File: config.mk
export PLATFORM = asap7
export DESIGN_NAME = sysid_regs
export DESIGN_NICKNAME = d
export VERILOG_FILES = /design/src/rtl/sysid_pkg.sv /design/src/rtl/sysid_uptime.sv /design/src/rtl/sysid_regs.sv
export SDC_FILE = /design/constraint.sdc
export NUM_CORES = 1
export LEC_CHECK = 0
export ABC_AREA = 0
export BUFFER_PORTS_ARGS = -buffer_cell BUFx4_ASAP7_75t_R
export CAP_MARGIN = 20
export CORE_MARGIN = 2
export CORE_UTILIZATION = 60
export CORNER = BC
export CTS_CLUSTER_DIAMETER = 30
export DETAILED_ROUTE_END_ITERATION = 7
export GPL_ROUTABILITY_DRIVEN = 0
export PLACE_DENSITY = 0.8
export SLEW_MARGIN = 10
export SYNTH_ARGS = -nofsm -noshare
export SYNTH_HDL_FRONTEND = slang
export SYNTH_SLANG_ARGS = --single-unit
File: constraint.sdc
# times in ps, capacitances in fF
create_clock -name clock -period 635 [get_ports clock]
set_input_delay 63.5 -clock clock [delete_from_list [all_inputs] [get_ports clock]]
set_output_delay 63.5 -clock clock [all_outputs]
set_load 2 [all_outputs]
File: src/rtl/sysid_pkg.sv
// Shared constants for the system-ID / uptime register block.
package sysid_pkg;

  // Word offsets within the 8-word register window.
  typedef enum logic [2:0] {
    REG_ID        = 3'd0,
    REG_TS        = 3'd1,
    REG_UPTIME_LO = 3'd2,
    REG_UPTIME_HI = 3'd3,
    REG_CTRL      = 3'd4,
    REG_PRESCALE  = 3'd5,
    REG_SCRATCH0  = 3'd6,
    REG_SCRATCH1  = 3'd7
  } reg_addr_e;

  // CTRL register bit positions.
  localparam int unsigned CTRL_EN  = 0;
  localparam int unsigned CTRL_CLR = 1;

  // Width of the free-running uptime counter.
  localparam int unsigned UPTIME_W = 64;

endpackage

File: src/rtl/sysid_uptime.sv
// Prescaled 64-bit uptime counter with a high-word snapshot taken on low-word reads.
module sysid_uptime
  import sysid_pkg::*;
#(
  parameter int unsigned         PRESCALE_W = 16,
  parameter logic [UPTIME_W-1:0] CNT_RST    = '0
) (
  input  logic                  clock,
  input  logic                  reset_n,
  input  logic                  en,
  input  logic                  clr,
  input  logic [PRESCALE_W-1:0] prescale,
  input  logic                  prescale_wr,
  input  logic                  snap,
  output logic [31:0]           count_lo,
  output logic [31:0]           snap_hi
);

  logic [PRESCALE_W-1:0] pscnt_q, pscnt_d;
  logic [UPTIME_W-1:0]   cnt_q,   cnt_d;
  logic [31:0]           snap_q,  snap_d;
  logic                  tick;

  // Next-state: prescaler wrap drives the counter tick; clear beats tick,
  // and the snapshot captures the pre-increment high word.
  always_comb begin
    tick    = en && (pscnt_q == prescale);
    pscnt_d = pscnt_q;
    cnt_d   = cnt_q;
    snap_d  = snap_q;
    if (en) begin
      pscnt_d = tick ? '0 : pscnt_q + PRESCALE_W'(1);
    end
    if (tick) begin
      cnt_d = cnt_q + UPTIME_W'(1);
    end
    if (clr || prescale_wr) begin
      pscnt_d = '0;
    end
    if (clr) begin
      cnt_d = '0;
    end
    if (snap) begin
      snap_d = cnt_q[UPTIME_W-1:32];
    end
  end

  // State registers for prescaler, counter and snapshot.
  always_ff @(posedge clock or negedge reset_n) begin
    if (!reset_n) begin
      pscnt_q <= '0;
      cnt_q   <= CNT_RST;
      snap_q  <= '0;
    end else begin
      pscnt_q <= pscnt_d;
      cnt_q   <= cnt_d;
      snap_q  <= snap_d;
    end
  end

  assign count_lo = cnt_q[31:0];
  assign snap_hi  = snap_q;

endmodule

File: src/rtl/sysid_regs.sv
// System-ID slave: ID/timestamp words, uptime counter, CTRL, PRESCALE and
// scratch registers behind an Avalon-MM slave with fixed read latency 1.
// UPTIME_RST presets the counter out of reset; leave at 0 for normal builds.
module sysid_regs
  import sysid_pkg::*;
#(
  parameter logic [31:0]         SYSTEM_ID    = 32'h0000_0000,
  parameter logic [31:0]         TIMESTAMP    = 32'd0,
  parameter int unsigned         PRESCALE_W   = 16,
  parameter logic [31:0]         PRESCALE_RST = 32'd0,
  parameter logic [UPTIME_W-1:0] UPTIME_RST   = '0
) (
  input  logic        clock,
  input  logic        reset_n,
  input  logic        chipselect,
  input  logic [2:0]  address,
  input  logic        read,
  input  logic        write,
  input  logic [31:0] writedata,
  output logic [31:0] readdata,
  output logic        readdatavalid
);

  reg_addr_e             addr;
  logic                  rd_en, wr_en;
  logic                  en_q, en_d;
  logic [PRESCALE_W-1:0] prescale_q, prescale_d;
  logic [31:0]           scratch0_q, scratch0_d;
  logic [31:0]           scratch1_q, scratch1_d;
  logic [31:0]           readdata_q, readdata_d;
  logic                  rvalid_q, rvalid_d;
  logic                  clr, prescale_wr, snap;
  logic [31:0]           count_lo, snap_hi;
  logic [31:0]           rdata, prescale_rd;

  assign addr  = reg_addr_e'(address);
  assign rd_en = chipselect & read;
  assign wr_en = chipselect & write;

  assign clr         = wr_en && (addr == REG_CTRL) && writedata[CTRL_CLR];
  assign prescale_wr = wr_en && (addr == REG_PRESCALE);
  assign snap        = rd_en && (addr == REG_UPTIME_LO);

  sysid_uptime #(
    .PRESCALE_W (PRESCALE_W),
    .CNT_RST    (UPTIME_RST)
  ) u_uptime (
    .clock       (clock),
    .reset_n     (reset_n),
    .en          (en_q),
    .clr         (clr),
    .prescale    (prescale_q),
    .prescale_wr (prescale_wr),
    .snap        (snap),
    .count_lo    (count_lo),
    .snap_hi     (snap_hi)
  );

  // Write decode for the RW registers; RO words ignore writes.
  always_comb begin
    en_d       = en_q;
    prescale_d = prescale_q;
    scratch0_d = scratch0_q;
    scratch1_d = scratch1_q;
    if (wr_en) begin
      case (addr)
        REG_CTRL:     en_d       = writedata[CTRL_EN];
        REG_PRESCALE: prescale_d = writedata[PRESCALE_W-1:0];
        REG_SCRATCH0: scratch0_d = writedata;
        REG_SCRATCH1: scratch1_d = writedata;
        default:      ;
      endcase
    end
  end

  // Read mux from current register values, so a same-cycle write reads old data.
  always_comb begin
    prescale_rd                 = '0;
    prescale_rd[PRESCALE_W-1:0] = prescale_q;
    rdata                       = '0;
    case (addr)
      REG_ID:        rdata = SYSTEM_ID;
      REG_TS:        rdata = TIMESTAMP;
      REG_UPTIME_LO: rdata = count_lo;
      REG_UPTIME_HI: rdata = snap_hi;
      REG_CTRL:      rdata[CTRL_EN] = en_q;
      REG_PRESCALE:  rdata = prescale_rd;
      REG_SCRATCH0:  rdata = scratch0_q;
      REG_SCRATCH1:  rdata = scratch1_q;
      default:       rdata = '0;
    endcase
    readdata_d = rd_en ? rdata : readdata_q;
    rvalid_d   = rd_en;
  end

  // Register state and the registered read response.
  always_ff @(posedge clock or negedge reset_n) begin
    if (!reset_n) begin
      en_q       <= 1'b1;
      prescale_q <= PRESCALE_RST[PRESCALE_W-1:0];
      scratch0_q <= '0;
      scratch1_q <= '0;
      readdata_q <= '0;
      rvalid_q   <= 1'b0;
    end else begin
      en_q       <= en_d;
      prescale_q <= prescale_d;
      scratch0_q <= scratch0_d;
      scratch1_q <= scratch1_d;
      readdata_q <= readdata_d;
      rvalid_q   <= rvalid_d;
    end
  end

  assign readdata      = readdata_q;
  assign readdatavalid = rvalid_q;

endmodule
File: asap7_excerpts/config.mk
# Excerpt of asap7/config.mk
# A value set with ?= is a default, which the design's own settings replace.
export DONT_USE_CELLS          = *x1p*_ASAP7* *xp*_ASAP7*
export DONT_USE_CELLS          += SDF* ICG*
export IO_PLACER_H             ?= M4
export IO_PLACER_V             ?= M5
export PLACE_DENSITY ?= 0.60
export MIN_ROUTING_LAYER       ?= M2
export MIN_CLK_ROUTING_LAYER   ?= M4
export MAX_ROUTING_LAYER       ?= M7
File: asap7_excerpts/tech.lef
# Excerpt of asap7/lef/asap7_tech_1x_201209.lef
LAYER M2
  TYPE ROUTING ;
  DIRECTION HORIZONTAL ;
  WIDTH 0.018 ;
  PITCH 0.045 0.036 ;
END M2
LAYER M3
  TYPE ROUTING ;
  DIRECTION VERTICAL ;
  PITCH 0.036 ;
  WIDTH 0.018 ;
END M3
LAYER M4
  TYPE ROUTING ;
  DIRECTION HORIZONTAL ;
  PITCH 0.048 ;
  WIDTH 0.024 ;
END M4
LAYER M5
  TYPE ROUTING ;
  DIRECTION VERTICAL ;
  PITCH 0.048 ;
  WIDTH 0.024 ;
END M5
LAYER M6
  TYPE ROUTING ;
  DIRECTION HORIZONTAL ;
  PITCH 0.064 ;
  WIDTH 0.032 ;
END M6
LAYER M7
  TYPE ROUTING ;
  DIRECTION VERTICAL ;
  PITCH 0.064 ;
  WIDTH 0.032 ;
  TYPE ROUTING ;
  DIRECTION VERTICAL ;
END M7
# Excerpt of asap7/lef/asap7sc7p5t_28_R_1x_220121a.lef
SITE asap7sc7p5t
  CLASS CORE ;
  SIZE 0.054 BY 0.270 ;
END asap7sc7p5t
File: asap7_excerpts/setRC.tcl
# Excerpt of asap7/setRC.tcl
# Resistance in kohm and capacitance in fF, per um of wire. Final timing uses extracted values instead.
set_layer_rc -layer M2 -resistance 4.62311E-02 -capacitance 1.84542E-01
set_layer_rc -layer M3 -resistance 3.63251E-02 -capacitance 1.53955E-01
set_layer_rc -layer M4 -resistance 2.03083E-02 -capacitance 1.89434E-01
set_layer_rc -layer M5 -resistance 1.93005E-02 -capacitance 1.71593E-01
set_layer_rc -layer M6 -resistance 1.18619E-02 -capacitance 1.76146E-01
set_layer_rc -layer M7 -resistance 1.25311E-02 -capacitance 1.47030E-01
set_wire_rc -signal -resistance 3.23151E-02 -capacitance 1.73323E-01
set_wire_rc -clock -resistance 5.13971E-02 -capacitance 1.44549E-01
File: asap7_excerpts/cells.lib
/* An excerpt, not the whole library; the values are those that the flow read. It holds, for a
   selection of cell families, the type with the most instances after synthesis of run 1. Some cells
   of the worst setup path after synthesis of run 1 are included. Delay tables are given for some
   arcs of that path, cut to the rows and columns near its slews and loads. The other tables are
   samples, cut to their first index points. All files have the units and conditions of the first.
   Other cells, attributes and tables are omitted. */
/* asap7/lib/NLDM/asap7sc7p5t_AO_RVT_FF_nldm_211120.lib.gz */
library (asap7sc7p5t_AO_RVT_FF_nldm_211120) {
  delay_model : table_lookup;
  capacitive_load_unit (1,ff);
  leakage_power_unit : "1pW";
  time_unit : "1ps";
  voltage_unit : "1V";
  input_threshold_pct_fall : 50;
  input_threshold_pct_rise : 50;
  nom_temperature : 0;
  nom_voltage : 0.77;
  output_threshold_pct_fall : 50;
  output_threshold_pct_rise : 50;
  slew_lower_threshold_pct_fall : 10;
  slew_lower_threshold_pct_rise : 10;
  slew_upper_threshold_pct_fall : 90;
  slew_upper_threshold_pct_rise : 90;
  operating_conditions (PVT_0P77V_0C) {
    process : 1;
    temperature : 0;
    voltage : 0.77;
  }
  cell (AO21x1_ASAP7_75t_R) {
    area : 0.08748;
    leakage_power () {
      value : 82.0151;
    }
    pin (Y) {
      direction : output;
      function : "(A1 * A2) + (B)";
    }
    pin (A1) {
      direction : input;
      capacitance : 0.620008;
    }
    pin (A2) {
      direction : input;
      capacitance : 0.634173;
    }
    pin (B) {
      direction : input;
      capacitance : 0.634463;
    }
  }
}
/* asap7/lib/NLDM/asap7sc7p5t_INVBUF_RVT_FF_nldm_220122.lib.gz */
library (asap7sc7p5t_INVBUF_RVT_FF_nldm_211120) {
  lu_table_template (delay_template_7x7_x1) {
    variable_1 : input_net_transition;
    variable_2 : total_output_net_capacitance;
  }
  cell (BUFx3_ASAP7_75t_R) {
    area : 0.08748;
    pin (Y) {
      direction : output;
      function : "A";
      timing () {
        related_pin : "A";
        timing_sense : positive_unate;
        timing_type : combinational;
        cell_fall (delay_template_7x7_x1) {
          index_1 ("5, 10, 20");
          index_2 ("1.44, 2.88, 5.76");
          values ( \
            "12.1753, 13.7857, 16.5021", \
            "13.7892, 15.4008, 18.1104", \
            "16.8735, 18.4813, 21.196" \
          );
        }
      }
    }
    pin (A) {
      direction : input;
      capacitance : 0.693513;
    }
  }
  cell (INVx1_ASAP7_75t_R) {
    area : 0.04374;
    leakage_power () {
      value : 32.6162;
    }
    pin (Y) {
      direction : output;
      function : "!A";
    }
    pin (A) {
      direction : input;
      capacitance : 0.683716;
    }
  }
}
/* asap7/lib/NLDM/asap7sc7p5t_OA_RVT_FF_nldm_211120.lib.gz */
library (asap7sc7p5t_OA_RVT_FF_nldm_211120) {
  lu_table_template (delay_template_7x7_x1) {
    variable_1 : input_net_transition;
    variable_2 : total_output_net_capacitance;
  }
  cell (OA211x2_ASAP7_75t_R) {
    area : 0.11664;
    pin (Y) {
      direction : output;
      function : "(A1 * B * C) + (A2 * B * C)";
      timing () {
        related_pin : "A2";
        timing_sense : positive_unate;
        timing_type : combinational;
        cell_rise (delay_template_7x7_x1) {
          index_1 ("10, 20, 40");
          index_2 ("1.44, 2.88");
          values ( \
            "20.1129, 22.9737", \
            "22.9453, 25.7867", \
            "27.1119, 30.025" \
          );
        }
      }
    }
    pin (A1) {
      direction : input;
      capacitance : 0.541166;
    }
    pin (A2) {
      direction : input;
      capacitance : 0.570419;
    }
    pin (B) {
      direction : input;
      capacitance : 0.437017;
    }
    pin (C) {
      direction : input;
      capacitance : 0.447261;
    }
  }
}
/* asap7/lib/NLDM/asap7sc7p5t_SIMPLE_RVT_FF_nldm_211120.lib.gz */
library (asap7sc7p5t_SIMPLE_RVT_FF_nldm_250407) {
  lu_table_template (delay_template_7x7) {
    variable_1 : input_net_transition;
    variable_2 : total_output_net_capacitance;
  }
  cell (AND4x1_ASAP7_75t_R) {
    area : 0.10206;
    pin (Y) {
      direction : output;
      function : "(A * B * C * D)";
      timing () {
        related_pin : "C";
        timing_sense : positive_unate;
        timing_type : combinational;
        cell_rise (delay_template_7x7) {
          index_1 ("10, 20");
          index_2 ("1.44, 2.88, 5.76");
          values ( \
            "24.868, 29.7015, 38.0986", \
            "26.2972, 31.1271, 39.5331" \
          );
        }
      }
    }
    pin (A) {
      direction : input;
      capacitance : 0.65759;
    }
    pin (B) {
      direction : input;
      capacitance : 0.613859;
    }
    pin (C) {
      direction : input;
      capacitance : 0.612111;
    }
    pin (D) {
      direction : input;
      capacitance : 0.630056;
    }
  }
  cell (NAND2x1_ASAP7_75t_R) {
    area : 0.08748;
    cell_leakage_power : 73.0228;
    leakage_power () {
      value : 73.0228;
    }
    pin (Y) {
      direction : output;
      function : "(!A) + (!B)";
    }
    pin (A) {
      direction : input;
      capacitance : 1.07898;
    }
    pin (B) {
      direction : input;
      capacitance : 1.08055;
    }
  }
  cell (NOR2x1_ASAP7_75t_R) {
    area : 0.08748;
    cell_leakage_power : 45.8729;
    leakage_power () {
      value : 45.8729;
    }
    pin (Y) {
      direction : output;
      function : "(!A * !B)";
      timing () {
        related_pin : "B";
        timing_sense : negative_unate;
        timing_type : combinational;
        cell_rise (delay_template_7x7) {
          index_1 ("5, 10, 20");
          index_2 ("1.44, 2.88");
          values ( \
            "7.93538, 11.7201", \
            "9.4301, 13.2457", \
            "11.9025, 16.3684" \
          );
        }
      }
    }
    pin (A) {
      direction : input;
      capacitance : 1.08944;
    }
    pin (B) {
      direction : input;
      capacitance : 1.10419;
    }
  }
  cell (OR3x2_ASAP7_75t_R) {
    area : 0.10206;
    pin (Y) {
      direction : output;
      function : "(A) + (B) + (C)";
      timing () {
        related_pin : "B";
        timing_sense : positive_unate;
        timing_type : combinational;
        cell_fall (delay_template_7x7) {
          index_1 ("10, 20");
          index_2 ("2.88, 5.76");
          values ( \
            "27.8852, 32.607", \
            "30.1221, 34.8466" \
          );
        }
      }
    }
    pin (A) {
      direction : input;
      capacitance : 0.654571;
    }
    pin (B) {
      direction : input;
      capacitance : 0.613134;
    }
    pin (C) {
      direction : input;
      capacitance : 0.643408;
    }
  }
}
/* asap7/lib/NLDM/asap7sc7p5t_SEQ_RVT_FF_nldm_220123.lib */
library (asap7sc7p5t_SEQ_RVT_FF_nldm_220123) {
  power_lut_template (passive_power_template_7x1) {
    variable_1 : input_transition_time;
  }
  cell (DFFASRHQNx1_ASAP7_75t_R) {
    area : 0.37908;
    leakage_power () {
      value : 190.671;
    }
    pin (QN) {
      direction : output;
      function : "IQN";
    }
    pin (CLK) {
      direction : input;
      capacitance : 0.503152;
      internal_power () {
        when : "(!D * !RESETN * !SETN * !QN)";
        rise_power (passive_power_template_7x1) {
          index_1 ("5, 10, 20");
          values ( \
            "0.3345, 0.32966, 0.324972" \
          );
        }
      }
    }
    pin (D) {
      direction : input;
      capacitance : 0.623429;
    }
    pin (RESETN) {
      direction : input;
      capacitance : 0.802909;
    }
    pin (SETN) {
      direction : input;
      capacitance : 1.16446;
    }
    ff (IQN,IQNN) {
      clear : "!SETN";
      clocked_on : "CLK";
      next_state : "!D";
      preset : "!RESETN";
    }
  }
}
**Word level (Yosys, flattened, before mapping)**

Cells that the tools add are included.

- $add $sub $neg: 2
- Multiply operators: 0
- Divide/modulo/power cells: 0
- $lt $le $gt $ge: 0
- Equal/unequal tests: 8
- Shift-type cells: 0
- Multiplexer cells: 7
- Bitwise logic cells: 2
- Reductions and logical operators: 14

Operator list:

| operator | count |
|---|---|
| 31-bit one-hot mux with 5 select lines | 1 |
| 64-bit 2-to-1 mux | 2 |
| 64-bit by 1-bit adder with 64-bit output (second input constant) | 1 |
| 16-bit 2-to-1 mux | 3 |
| 16-bit by 1-bit adder with 16-bit output (second input constant) | 1 |
| 16-bit equality test | 1 |
| 3-bit equality test (second input constant) | 4 |
| 2-bit AND reduction | 4 |
| 1-bit one-hot mux with 7 select lines | 1 |
| 3-bit by 2-bit equality test with 1-bit output (second input constant) | 2 |
| 1-bit logical AND | 5 |
| 2-bit nonzero test | 2 |
| 3-bit by 1-bit equality test with 1-bit output (second input constant) | 1 |
| 3-bit zero test | 1 |
| 1-bit bitwise AND | 2 |
| 2-bit OR reduction | 1 |
| 1-bit logical OR | 1 |

- Flip-flop bits (word level): 226
- Bits in latches: 0
- RAM bits: 0
- Bits in read-only memories: 0
- Output and inout bits: 33
- Logic and storage cells: 42
- Memories: 0

**Logic depth before layout (Yosys ltp)**

Gate-level depths: netlist of run 1.

- Word-level depth: 5
- Gate-level depth with buffers: 9
- Mapped depth without buffers: 6

**By module**

Synthesis of run 1 repeated with hierarchy kept, for this count alone.

- Cells, all modules: 1381
- Area total of the unflattened synthesis: 191.071 sq um

By module, submodules not included:

| module | times used | cells each | area each (sq um) |
|---|---|---|---|
| sysid_uptime | 1 | 766 | 102.206 |
| sysid_regs | 1 | 615 | 88.865 |

**Worst setup path before layout of run 1**

OpenSTA, ideal clock, no wires.

- Path kind: register to register
- Start point: register u_uptime.cnt_q[2]
- End point: register u_uptime.cnt_q[52]
- Library setup time: 14.8 ps
- Arrival time: 238.8 ps
- Slack: 381.4 ps
- Cell stages (with the launch flop): 9
- Path buffers: 2
- Cells stage by stage: DFFASRHQNx1 OR5x1 BUFx3 OR3x2 BUFx6f OR3x2 NOR2x1 AND4x1 OA211x2

- Word-level cells in the longest chain between the ends: 3

RTL lines:

| item | line | text |
|---|---|---|
| from (decl) | sysid_uptime.sv:20 | `logic [UPTIME_W-1:0] cnt_q, cnt_d;` |
| from (signal assigned) | sysid_uptime.sv:56 | `cnt_q <= cnt_d;` |
| 64-bit by 1-bit adder with 64-bit output | sysid_uptime.sv:35 | `cnt_d = cnt_q + UPTIME_W'(1);` |
| 64-bit 2-to-1 mux | sysid_uptime.sv:34 | `if (tick) begin` |
| 64-bit 2-to-1 mux | sysid_uptime.sv:40 | `if (clr) begin` |

Every way passes these cells. The select of a mux whose other input is x is not followed.
A chain may end at the register's enable or synchronous reset.

**Final worst setup path of run 1**

- Start point: register u_uptime.pscnt_q[1]
- End point: register u_uptime.cnt_q[46]

- Word-level cells in the longest chain between the ends: 3

RTL lines:

| item | line | text |
|---|---|---|
| from (decl) | sysid_uptime.sv:19 | `logic [PRESCALE_W-1:0] pscnt_q, pscnt_d;` |
| from (signal assigned) | sysid_uptime.sv:55 | `pscnt_q <= pscnt_d;` |
| 16-bit equality test | sysid_uptime.sv:27 | `tick = en && (pscnt_q == prescale);` |
| 1-bit logical AND | sysid_uptime.sv:27 |  |
| 2-bit nonzero test (no source line) | - |  |

Every way passes these cells.

**The excerpt's cells in the synthesized netlist of run 1**

Cells by type:

| cell type | count | total area (sq um) |
|---|---|---|
| DFFASRHQNx1 | 226 | 85.672 |
| NOR2x1 | 95 | 8.311 |
| INVx1 | 94 | 4.112 |
| AO21x1 | 74 | 6.474 |
| NAND2x1 | 73 | 6.386 |
| OA211x2 | 43 | 5.016 |
| AND4x1 | 5 | 0.510 |
| BUFx3 | 4 | 0.350 |
| OR3x2 | 2 | 0.204 |
| other types (28) | 508 | 56.220 |
| total | 1124 | 173.254 |

**Cell delays on the worst setup path before layout of run 1**

OpenSTA, ideal clock, no wires.

- Path kind: register to register
- Launch clock arrival: 0.0 ps

Arc by arc:

| cell type | timing arc | edges | input slew (ps) | load (fF) | arc delay (ps) | output arrival (ps) |
|---|---|---|---|---|---|---|
| DFFASRHQNx1 | CLK -> QN | rise -> fall | 0.0 | 3.76 | 48.2 | 48.2 |
| OR5x1 | C -> Y | fall -> fall | 31.0 | 0.69 | 34.2 | 82.3 |
| BUFx3 | A -> Y | fall -> fall | 11.5 | 5.34 | 18.2 | 100.5 |
| OR3x2 | C -> Y | fall -> fall | 12.1 | 4.48 | 31.2 | 131.7 |
| BUFx6f | A -> Y | fall -> fall | 17.9 | 8.07 | 18.5 | 150.2 |
| OR3x2 | B -> Y | fall -> fall | 10.5 | 2.95 | 28.1 | 178.3 |
| NOR2x1 | B -> Y | fall -> rise | 14.1 | 2.61 | 13.8 | 192.1 |
| AND4x1 | C -> Y | rise -> rise | 19.7 | 1.53 | 26.6 | 218.6 |
| OA211x2 | A2 -> Y | rise -> rise | 16.0 | 0.62 | 20.2 | 238.8 |

- Arrival time: 238.8 ps
- Data required time: 620.2 ps
- Slack: 381.4 ps

==> results of run 1 <==
==> power groups by stage <==
| stage | combinational (mW) | clock (mW) | sequential [mW] |
|---|---|---|---|
| 6_report | 0.305 | 0.460 | 0.690 |
| 5_1_grt | 0.321 | 0.479 | 0.695 |
| 4_1_cts | 0.305 | 0.461 | 0.688 |
| 3_5_place_dp | 0.304 | 0 | 0.696 |
| 3_3_place_gp | 0.298 | 0 | 0.695 |
| 2_1_floorplan | 0.254 | 0 | 0.668 |
==> cells by family after synthesis <==
family / count (synthesis)
AOI/OAI and AO/OA: 314
xor gates and xnor gates: 17
buffers and inverters: 167
DFF: 226
other: 1
and+or+nand+nor: 399
==> state kept, by name, summed over array words and instances, names as in the netlist <==
name / cells
readdatavalid: 1
u_uptime.pscnt_q: 16
u_uptime.snap_hi: 32
readdata: 32
en_q: 1
prescale_q: 16
scratch0_q: 32
u_uptime.cnt_q: 64
scratch1_q: 32
==> per-stage QoR <==
stage,worst slack [ps],instances
after detailed placement,253,1478
after floorplan,381,1349
final,294,1524
after global placement,257,1478
after CTS,304,1524
after global routing,293,1524
==> cells in the mapped netlist (6+ instances only) <==
| library cell | instances | area share, % |
|---|---|---|
| NOR2x1 | 95 | 4.8 |
| NOR3x1 | 6 | 0.56 |
| OA222x2 | 16 | 1.6 |
| OR3x1 | 53 | 2.7 |
| OR4x1 | 59 | 3.5 |
| AO21x1 | 74 | 3.7 |
| INVx1 | 94 | 2.4 |
| OR2x2 | 16 | 0.81 |
| OA211x2 | 43 | 2.9 |
| AOI211x1 | 7 | 0.71 |
| AOI21x1 | 46 | 3.1 |
| AND2x2 | 30 | 1.5 |
| BUFx2 | 65 | 2.7 |
| NAND2x1 | 73 | 3.7 |
| AND3x1 | 38 | 1.9 |
| AOI221x1 | 15 | 1.8 |
| OA21x2 | 43 | 2.5 |
| OA22x2 | 15 | 1.3 |
| OR5x1 | 20 | 1.3 |
| XOR2x2 | 11 | 1.0 |
| OAI21x1 | 24 | 1.6 |
| OAI22x1 | 9 | 0.76 |
| DFFASRHQNx1 | 226 | 49 |
| AO32x1 | 10 | 0.67 |
==> routing by layer <==
layer | part of all wire [%] | up-vias | wire, um | track usage (%)
M2 | 36 | 6979 | 1380 | 27.5
M7 | 0 | - | 0 | 0
M6 | 0 | 0 | 0 | 0
M3 | 47 | 1086 | 1820 | 19.8
M4 | 15 | 79 | 586 | 2.22
M5 | 2.3 | 0 | 87 | 1.55
M1 | - | 4304 | - | -
==> final timing paths <==
path / start / end / slack (ps) / cells past startpoint
setup / recovery: u_uptime.pscnt_q[1] / u_uptime.cnt_q[46] / 294 / 6
hold / removal: reset_n / scratch1_q[27] / 6 / 2
setup reg to reg: u_uptime.pscnt_q[1] / u_uptime.cnt_q[46] / 294 / 6
hold reg to reg: readdata[12] / readdata[12] / 40 / 1
max in group asynchronous: reset_n / u_uptime.cnt_q[38] / 487 / 3
min in group clock: writedata[7] / scratch0_q[7] / 7 / 2
==> cell type report <==
cell class,instances,area (um^2)
Fill cell,1397,86.9
Clock buffer,44,6.78
Tap cell,124,3.62
Inverter,94,4.11
Sequential cell,226,85.7
Tie cell,226,9.89
Timing Repair Buffer,79,8.00
Multi-Input combinational cell,730,77.9
Clock inverter,1,0.117
==> impl_results.md, run 1 <==
- Outcome: finished, final reports clean
- F_max: 2.93 GHz
- Syn Inst Count: 1124
- Simple-gate share of the synthesized area: 21.4%
- Min cycle time layout: 341 ps
- WHS: 6.03 ps
- Die area: 441 um^2
- N_diodes: 0
- Clock Power Share: 31.6%
- Post_cts resized: 0
- Fraction of registers with async set/reset: 100%
- Synth Flop Type: DFFASRHQNx1
- Worst-case vdd ir drop: 3.06 mV
- LEAKAGE: 89.3 nW
- Routed len/inst: 2.54 um
- Syn-to-layout area delta: 13.2%
- Layout Skew: 8.06 ps
- Die width: 21.0 um
- CORE AREA: 283 um^2
- Yosys Warn Count: 1
- DRT Pass-1 Iters: 4
- IO Pins: 73
- Worst path slowest cell: NOR3x1
- Sequential share of power: 47.4%
- Grt ovf: 0
- Worst Max-Slew Pin Slew: 296 ps
- Pwr dens: 7420 mW/mm^2
- Adder-Cell Fraction of Synth Area: 0%
- Tot Pwr: 1.46 mW
- Initial Utilization: 61.2%
- WP data arrival: 400 ps
- Worst-Skew Late Latency: 76 ps
- Final #Nets: 1424
- Clock transition at the registers of the reported paths: 12 ps
- CP Max Fanout: 30
- Required @ worst endpoint: 693 ps
- First-pass GRT wire length: 5990 um
- Setup TNS: 0 ps
- Root Driver: BUFx4
- Number of global-route vias before repair: 10.8k
- Netlist Area Pre-Place: 173 um^2
- Routed via count: 12.4k
- Hpwl dp: 2750 um
- Most frequent cells in the layout: DFFASRHQNx1 (226), TIEHIx1 (226), INVx1 (94)
- Setup crit end kind: register
- Post-CTS Setup Inserts: 0
- Rows: 62
- Crit start category: register
- Largest net degree at the start of global routing: 122
- Synth cell types: 37
- Die Y: 21.0 um
- WS Path Type: register to register
- P_int: 1.02 mW
- WL final: 3870 um
- CTS tree: done
- Avg Cell Area, Syn: 0.154 um^2
- Slew Viols, Final: 0
- Sequential-to-total area share from yosys stat: 49.4%
- Sw frac: 30.1%
- Switching power: 439 uW
- Largest family of logic cells by synthesized area: compound AO/OA/AOI/OAI gates
- Num CTS Buffers: 27
- Max Cap Violations: 0
- PortBufs: 72
- RSZ-0062 raised after global routing: false
- Clock sink count: 226
- XOR/XNOR Fraction of Synth Area: 1.58%
- Hold Path Class: primary input to asynchronous set/reset pin
- Final period util: 53.8%
- Final ANT Viol Nets: 0
- Final core utilization: 69.3%
- Final Hold Viols: 0
- Remaining DRCs: 0
- Relative slew slack: 7.62%
- Top delay family on crit path: simple AND/OR/NAND/NOR gates
- Clk buf depth: 3
- GRT Total Usage: 10.4%
- Cts hold-fix bufs: 1
- Crit-path most repeated cell: OR4x1
- Post-synthesis compound-gate area fraction: 21.9%
- CP peak stage delay: 88 ps
- H-tree levels: 1
- Placed Area: 189 um^2
- Share of cells above drive strength 1: 22.5%
- Register bit total from synthesis: 226
- Final setup violating endpoints: 0
- Cell chain of the critical path: XOR2x1 > OR4x1 > OR4x1 > NOR3x1 > AND4x1 > OA211x2
- Comb pwr share: 21.0%
- Vias per std cell: 8.17
- Final instance area: 196 um^2
- WP buf/inv: 0
- Drt initial violations: 523
No activity file was read; power rests on OpenSTA's default activity.
==> inputs of run 2 (changes only) <==
--- a/config.mk
+++ b/config.mk
@@ -9,12 +9,12 @@
 export BUFFER_PORTS_ARGS = -buffer_cell BUFx4_ASAP7_75t_R
 export CAP_MARGIN = 20
 export CORE_MARGIN = 2
-export CORE_UTILIZATION = 60
+export CORE_UTILIZATION = 56
 export CORNER = BC
 export CTS_CLUSTER_DIAMETER = 30
 export DETAILED_ROUTE_END_ITERATION = 7
 export GPL_ROUTABILITY_DRIVEN = 0
-export PLACE_DENSITY = 0.8
+export PLACE_DENSITY = 0.79
 export SLEW_MARGIN = 10
 export SYNTH_ARGS = -nofsm -noshare
 export SYNTH_HDL_FRONTEND = slang
==> constraint.sdc (replaced) <==
# times in ps, capacitances in fF
create_clock -name clock -period 276 [get_ports clock]
set_input_delay 27.6 -clock clock [delete_from_list [all_inputs] [get_ports clock]]
set_output_delay 27.6 -clock clock [all_outputs]
set_load 2 [all_outputs]
==> run 2 against run 1 <==
Compared with the run above:
- the flow now finishes with violations (negative hold slack)
- global-route usage rose by 0.51 points
- first-iteration DRC count is 36% lower
- core utilization is 0.37 points higher
- fmax up 27%
- count of clock-buffer cells in the layout fell by 2
- largest cell class unchanged
==> impl_results.md, run 2 (same netlist as run 1, synthesis figures left out) <==
- Outcome: finished, violations left
- Failing checks: negative hold slack
- IO Pins: 73
- PortBufs: 72
- Final ANT Viol Nets: 0
- Number of global-route vias before repair: 11.8k
- Inst Count DP: 1535
- Fin cells: 1709
- Drt initial violations: 335
- Most flop-heavy register: u_uptime.cnt_q
- DRT Pass-1 Iters: 4
- Layout Skew: 5.40 ps
- Syn-to-layout area delta: 21.6%
- Initial Utilization: 57.3%
- Most frequent cells in the layout: DFFASRHQNx1 (226), TIEHIx1 (226), BUFx2 (135)
- Final Hold Viols: 1
- Hold Path Class: primary input to asynchronous set/reset pin
- M4 WL: 692 um
- H-tree levels: 1
- Max FFs per register: 64
- RSZ-0062 raised after global routing: false
- Clock transition at the registers of the reported paths: 12 ps
- Pwr dens: 16400 mW/mm^2
- Die Y: 21.6 um
- Hpwl dp: 2990 um
- Clock sink count: 226
- CTS tree: done
- Remaining DRCs: 0
- Clk buf depth: 3
- N_diodes: 0
- Final #Nets: 1604
- Die width: 21.6 um
- Root Driver: BUFx4
- GRT busiest layer: M2
- Share of cells above drive strength 1: 31.4%
- Routed via count: 13.4k
- Final setup violating endpoints: 0
- GRT Total Usage: 10.9%
- WS Path Type: register to register
- CP Max Fanout: 32
- Setup crit end kind: register
- Largest net degree at the start of global routing: 61
- M4 Use GR: 2.47%
- CORE AREA: 302 um^2
- First-pass GRT wire length: 6620 um
- Crit start category: register
- Required @ worst endpoint: 342 ps
- Num CTS Buffers: 26
- Grt ovf: 0
- WHS: -1.57 ps
- Final period util: 97.4%
- M2 WL: 1450 um
- Worst-Skew Late Latency: 75 ps
- Min cycle time layout: 269 ps
- Setup TNS: 0 ps
- LEAKAGE: 102 nW
- Worst Max-Slew Pin Slew: 113 ps
- Post-CTS Setup Inserts: 0
- Max Cap Violations: 0
- M3 wire length: 2010 um
- Rows: 64
- Routed len/inst: 2.49 um
- Die area: 466 um^2
- Vias per std cell: 7.86
- WP data arrival: 335 ps
- Routing usage on M3: 21.3%
- M2 global-route usage: 27.8%
- Slew Viols, Final: 0
- F_max: 3.72 GHz
- WL final: 4250 um
- Relative slew slack: 64.6%
- Worst-case vdd ir drop: 4.83 mV
-- run 2: cell count changes in the layout (fill, tap and decap cells not counted) --
cell    change
BUFx2     +126
BUFx3      +44
BUFx6f      +9
INVx3       +3
INVx6       -1
-- run 2: worst paths after layout --
| path | start | to | slack (ps) | depth (start not counted) |
|---|---|---|---|---|
| max | u_uptime.pscnt_q[8] | u_uptime.cnt_q[43] | 7 | 7 |
| min | reset_n | u_uptime.cnt_q[32] | -2 | 4 |
| max reg2reg | u_uptime.pscnt_q[8] | u_uptime.cnt_q[43] | 7 | 7 |
| min reg2reg | readdata[24] | readdata[24] | 39 | 1 |
| max in group asynchronous | reset_n | scratch1_q[0] | 228 | 4 |
| min in group clock | writedata[0] | prescale_q[0] | 2 | 4 |
-- run 2: cell type report --
type                       instances  area, um^2
tie                              226        9.89
sequential                       226        85.7
timing repair buffer             260        22.5
inverter                          94        4.11
tap                              128        3.73
multi-input combinational        730        77.9
clock inverter                     3       0.219
fill                            1428        91.7
clock buffer                      42        6.63
-- run 2: stage by stage --
step	util (%)	power [mW]	worst slack, ps	hold slack (ps)	instance area (um^2)
floorplan	-	2.12	22.4	1.81	183
global placement	64.3	2.31	20.7	36.5	194
detailed placement	64.3	2.32	17.6	36.2	194
CTS	69.7	3.43	13.7	1.24	211
global route	69.7	3.54	2.74	0.147	211
finish	69.7	3.45	7.12	-1.57	211
-- run 2: power by group --
part           total [mW]  leakage [nW]  switching [mW]  internal (mW)
Sequential           1.56          26.1           0.242           1.32
Clock                1.06          5.81           0.443          0.613
Combinational       0.832          70.0           0.362          0.470
-- run 2: timing repair --
action,CTS,global route
gates resized for setup,0,0
endpoints found under the setup margin,0,0
endpoints found under the hold margin,119,0
hold buffers,129,0
-- run 2: layer usage --
metal | part of all wire, % | up-vias
M1 | - | 4665
M2 | 34 | 7359
M3 | 47 | 1315
M4 | 16 | 100
M5 | 2.4 | 2
M6 | 0 | 0
M7 | 0 | -
-- run 2: worst max-delay path, stage by stage, from the launching register on --
cell and delay (ps):
DFFASRHQNx1 51, XOR2x2 24, OR4x1 27, OR4x1 32, OR3x1 31, BUFx6f 22
OR3x1 34, OA211x2 24
==> inputs of run 3 (changes only) <==
--- a/config.mk
+++ b/config.mk
@@ -7,8 +7,7 @@
 export LEC_CHECK = 0
 export ABC_AREA = 0
 export BUFFER_PORTS_ARGS = -buffer_cell BUFx4_ASAP7_75t_R
-export CAP_MARGIN = 20
-export CORE_MARGIN = 2
+export CAP_MARGIN = 15
 export CORE_UTILIZATION = 56
 export CORNER = BC
 export CTS_CLUSTER_DIAMETER = 30
==> run 3 against run 2 <==
Compared with the run above:
- the run now ends clean
- critical path depth stayed put
- clock power is 5% higher
- largest power group unchanged
- clock skew is 0.66 ps higher
- critical path type unchanged
==> impl_results.md, run 3 (same netlist as run 1, synthesis figures left out) <==
- Grt ovf: 0
- CP peak stage delay: 52 ps
- Required @ worst endpoint: 342 ps
- Clock transition at the registers of the reported paths: 13 ps
- Final Hold Viols: 0
- Tot Pwr: 3.51 mW
- Sw frac: 29.9%
- WHS Path Cells: 4
- Setup TNS: 0 ps
- Post_cts resized: 0
- Post-CTS Setup Inserts: 0
- Routed via count: 13.6k
- Worst-case vdd ir drop: 5.69 mV
- WS Path Type: register to register
- Vias per std cell: 7.90
- RR Endpoint: u_uptime.cnt_q[46]
- Die Y: 19.6 um
- Worst Max-Slew Pin Slew: 188 ps
- Largest net degree at the start of global routing: 51
- Hold path start: writedata[0]
- Drt initial violations: 441
- Clock sink count: 226
- Outcome: finished, final reports clean
- Routed len/inst: 2.45 um
- Crit start category: register
- Switching power: 1.05 mW
- Sequential share of power: 44.6%
- Top delay family on crit path: simple AND/OR/NAND/NOR gates
- Layout Skew: 6.06 ps
- Syn-to-layout area delta: 22.3%
- P_int: 2.46 mW
- Worst-Skew Late Latency: 74 ps
- Die area: 384 um^2
- Cts hold-fix bufs: 131
- IO Pins: 73
- Worst reg2reg path depth: 7
- Clk buf depth: 3
- Worst path slowest cell: DFFASRHQNx1
- WL final: 4220 um
- Hpwl dp: 2910 um
- CORE AREA: 303 um^2
- H-tree levels: 1
- Setup crit end kind: register
- CP Max Fanout: 32
- N_diodes: 0
- Cell chain of the critical path: XOR2x2 > OR4x1 > OR4x1 > OR3x1 > BUFx6f > OR3x1 > OA211x2
- RSZ-0062 raised after global routing: false
- Root Driver: BUFx4
- F_max: 3.68 GHz
- Clock Power Share: 31.6%
- Final period util: 98.5%
- Pwr dens: 16600 mW/mm^2
- Min cycle time layout: 272 ps
- First-pass GRT wire length: 6510 um
- Most flop-heavy register: u_uptime.cnt_q
- Rows: 64
- Share of cells above drive strength 1: 31.8%
- Most frequent cells in the layout: DFFASRHQNx1 (226), TIEHIx1 (226), BUFx2 (138)
- LEAKAGE: 103 nW
- Max Cap Violations: 0
- Die width: 19.6 um
- Comb pwr share: 23.8%
- PortBufs: 72
- Hold Path Class: primary input to register
- WP buf/inv: 1
- WP data arrival: 338 ps
- Final #Nets: 1613
- Num CTS Buffers: 27
- Relative slew slack: 41.4%
- Final setup violating endpoints: 0
- Hold worst-path end: scratch0_q[0]
- Number of global-route vias before repair: 11.8k
- CTS tree: done
- Max FFs per register: 64
- Initial Utilization: 57.1%
- Remaining DRCs: 0
- Slew Viols, Final: 0
- DRT Pass-1 Iters: 4
- Reg-to-reg startpoint: u_uptime.pscnt_q[8]
- GRT Total Usage: 13.1%
- Final ANT Viol Nets: 0
- Reg-to-reg slack, setup: 4 ps
run 3: cell count changes in the layout (fill, tap and decap cells not counted), sizes merged:
cell	change
BUF	+11
INV	-1
run 3: power by group through the flow:
stage	registers [mW]	logic (mW)	clock network [mW]
2_1_floorplan	1.54	0.583	0
3_3_place_gp	1.57	0.739	0
3_5_place_dp	1.58	0.751	0
4_1_cts	1.56	0.826	1.11
5_1_grt	1.57	0.869	1.15
6_report	1.56	0.836	1.11
run 3: how the worst max path moves through the flow:
stage	slack, ps	end	startpoint	depth (start not counted)
after global placement	19	u_uptime.cnt_q[16]	u_uptime.pscnt_q[8]	7
after floorplan	22	u_uptime.cnt_q[52]	u_uptime.cnt_q[2]	8
after detailed placement	20	u_uptime.cnt_q[16]	u_uptime.pscnt_q[8]	7
after CTS	13	u_uptime.cnt_q[16]	u_uptime.pscnt_q[8]	7
final	4	u_uptime.cnt_q[46]	u_uptime.pscnt_q[8]	7
after global routing	2	u_uptime.cnt_q[46]	u_uptime.pscnt_q[8]	7
run 3: area by class of cell:
type	count	area [um^2]
Fill cell	1396	91.4
Timing Repair Buffer	268	23.3
Multi-Input combinational cell	730	77.9
Clock inverter	2	0.160
Sequential cell	226	85.7
Inverter	94	4.11
Clock buffer	45	7.17
Tie cell	226	9.89
Tap cell	128	3.73
run 3: routing by layer:
| layer | vias up | wire length, um | part of all wire (%) | GRT usage (%) |
|---|---|---|---|---|
| M7 | - | 0 | 0 | 0 |
| M6 | 0 | 0 | 0 | 0 |
| M5 | 0 | 99 | 2.3 | 2.25 |
| M4 | 102 | 678 | 16 | 2.77 |
| M3 | 1237 | 2010 | 48 | 25.6 |
| M2 | 7550 | 1430 | 34 | 34.0 |
| M1 | 4685 | - | - | - |
run 3: through the flow:
stage                     util, %  setup slack, ps  area [um^2]  hold slack [ps]  std cells
final                        69.9             4.02          212             2.47       1719
after floorplan                 -             22.4          183             1.81       1349
after global routing         69.9             2.15          212            0.576       1719
after CTS                    69.9             13.2          212            0.331       1719
after global placement       64.3             18.7          195             38.5       1541
after detailed placement     64.3             19.7          195             38.9       1541
run 3: worst min-delay path: cells and delay by family:
kind / cells / cell delay (ps)
buf+inv: 3 / 44
compound gates: 1 / 17
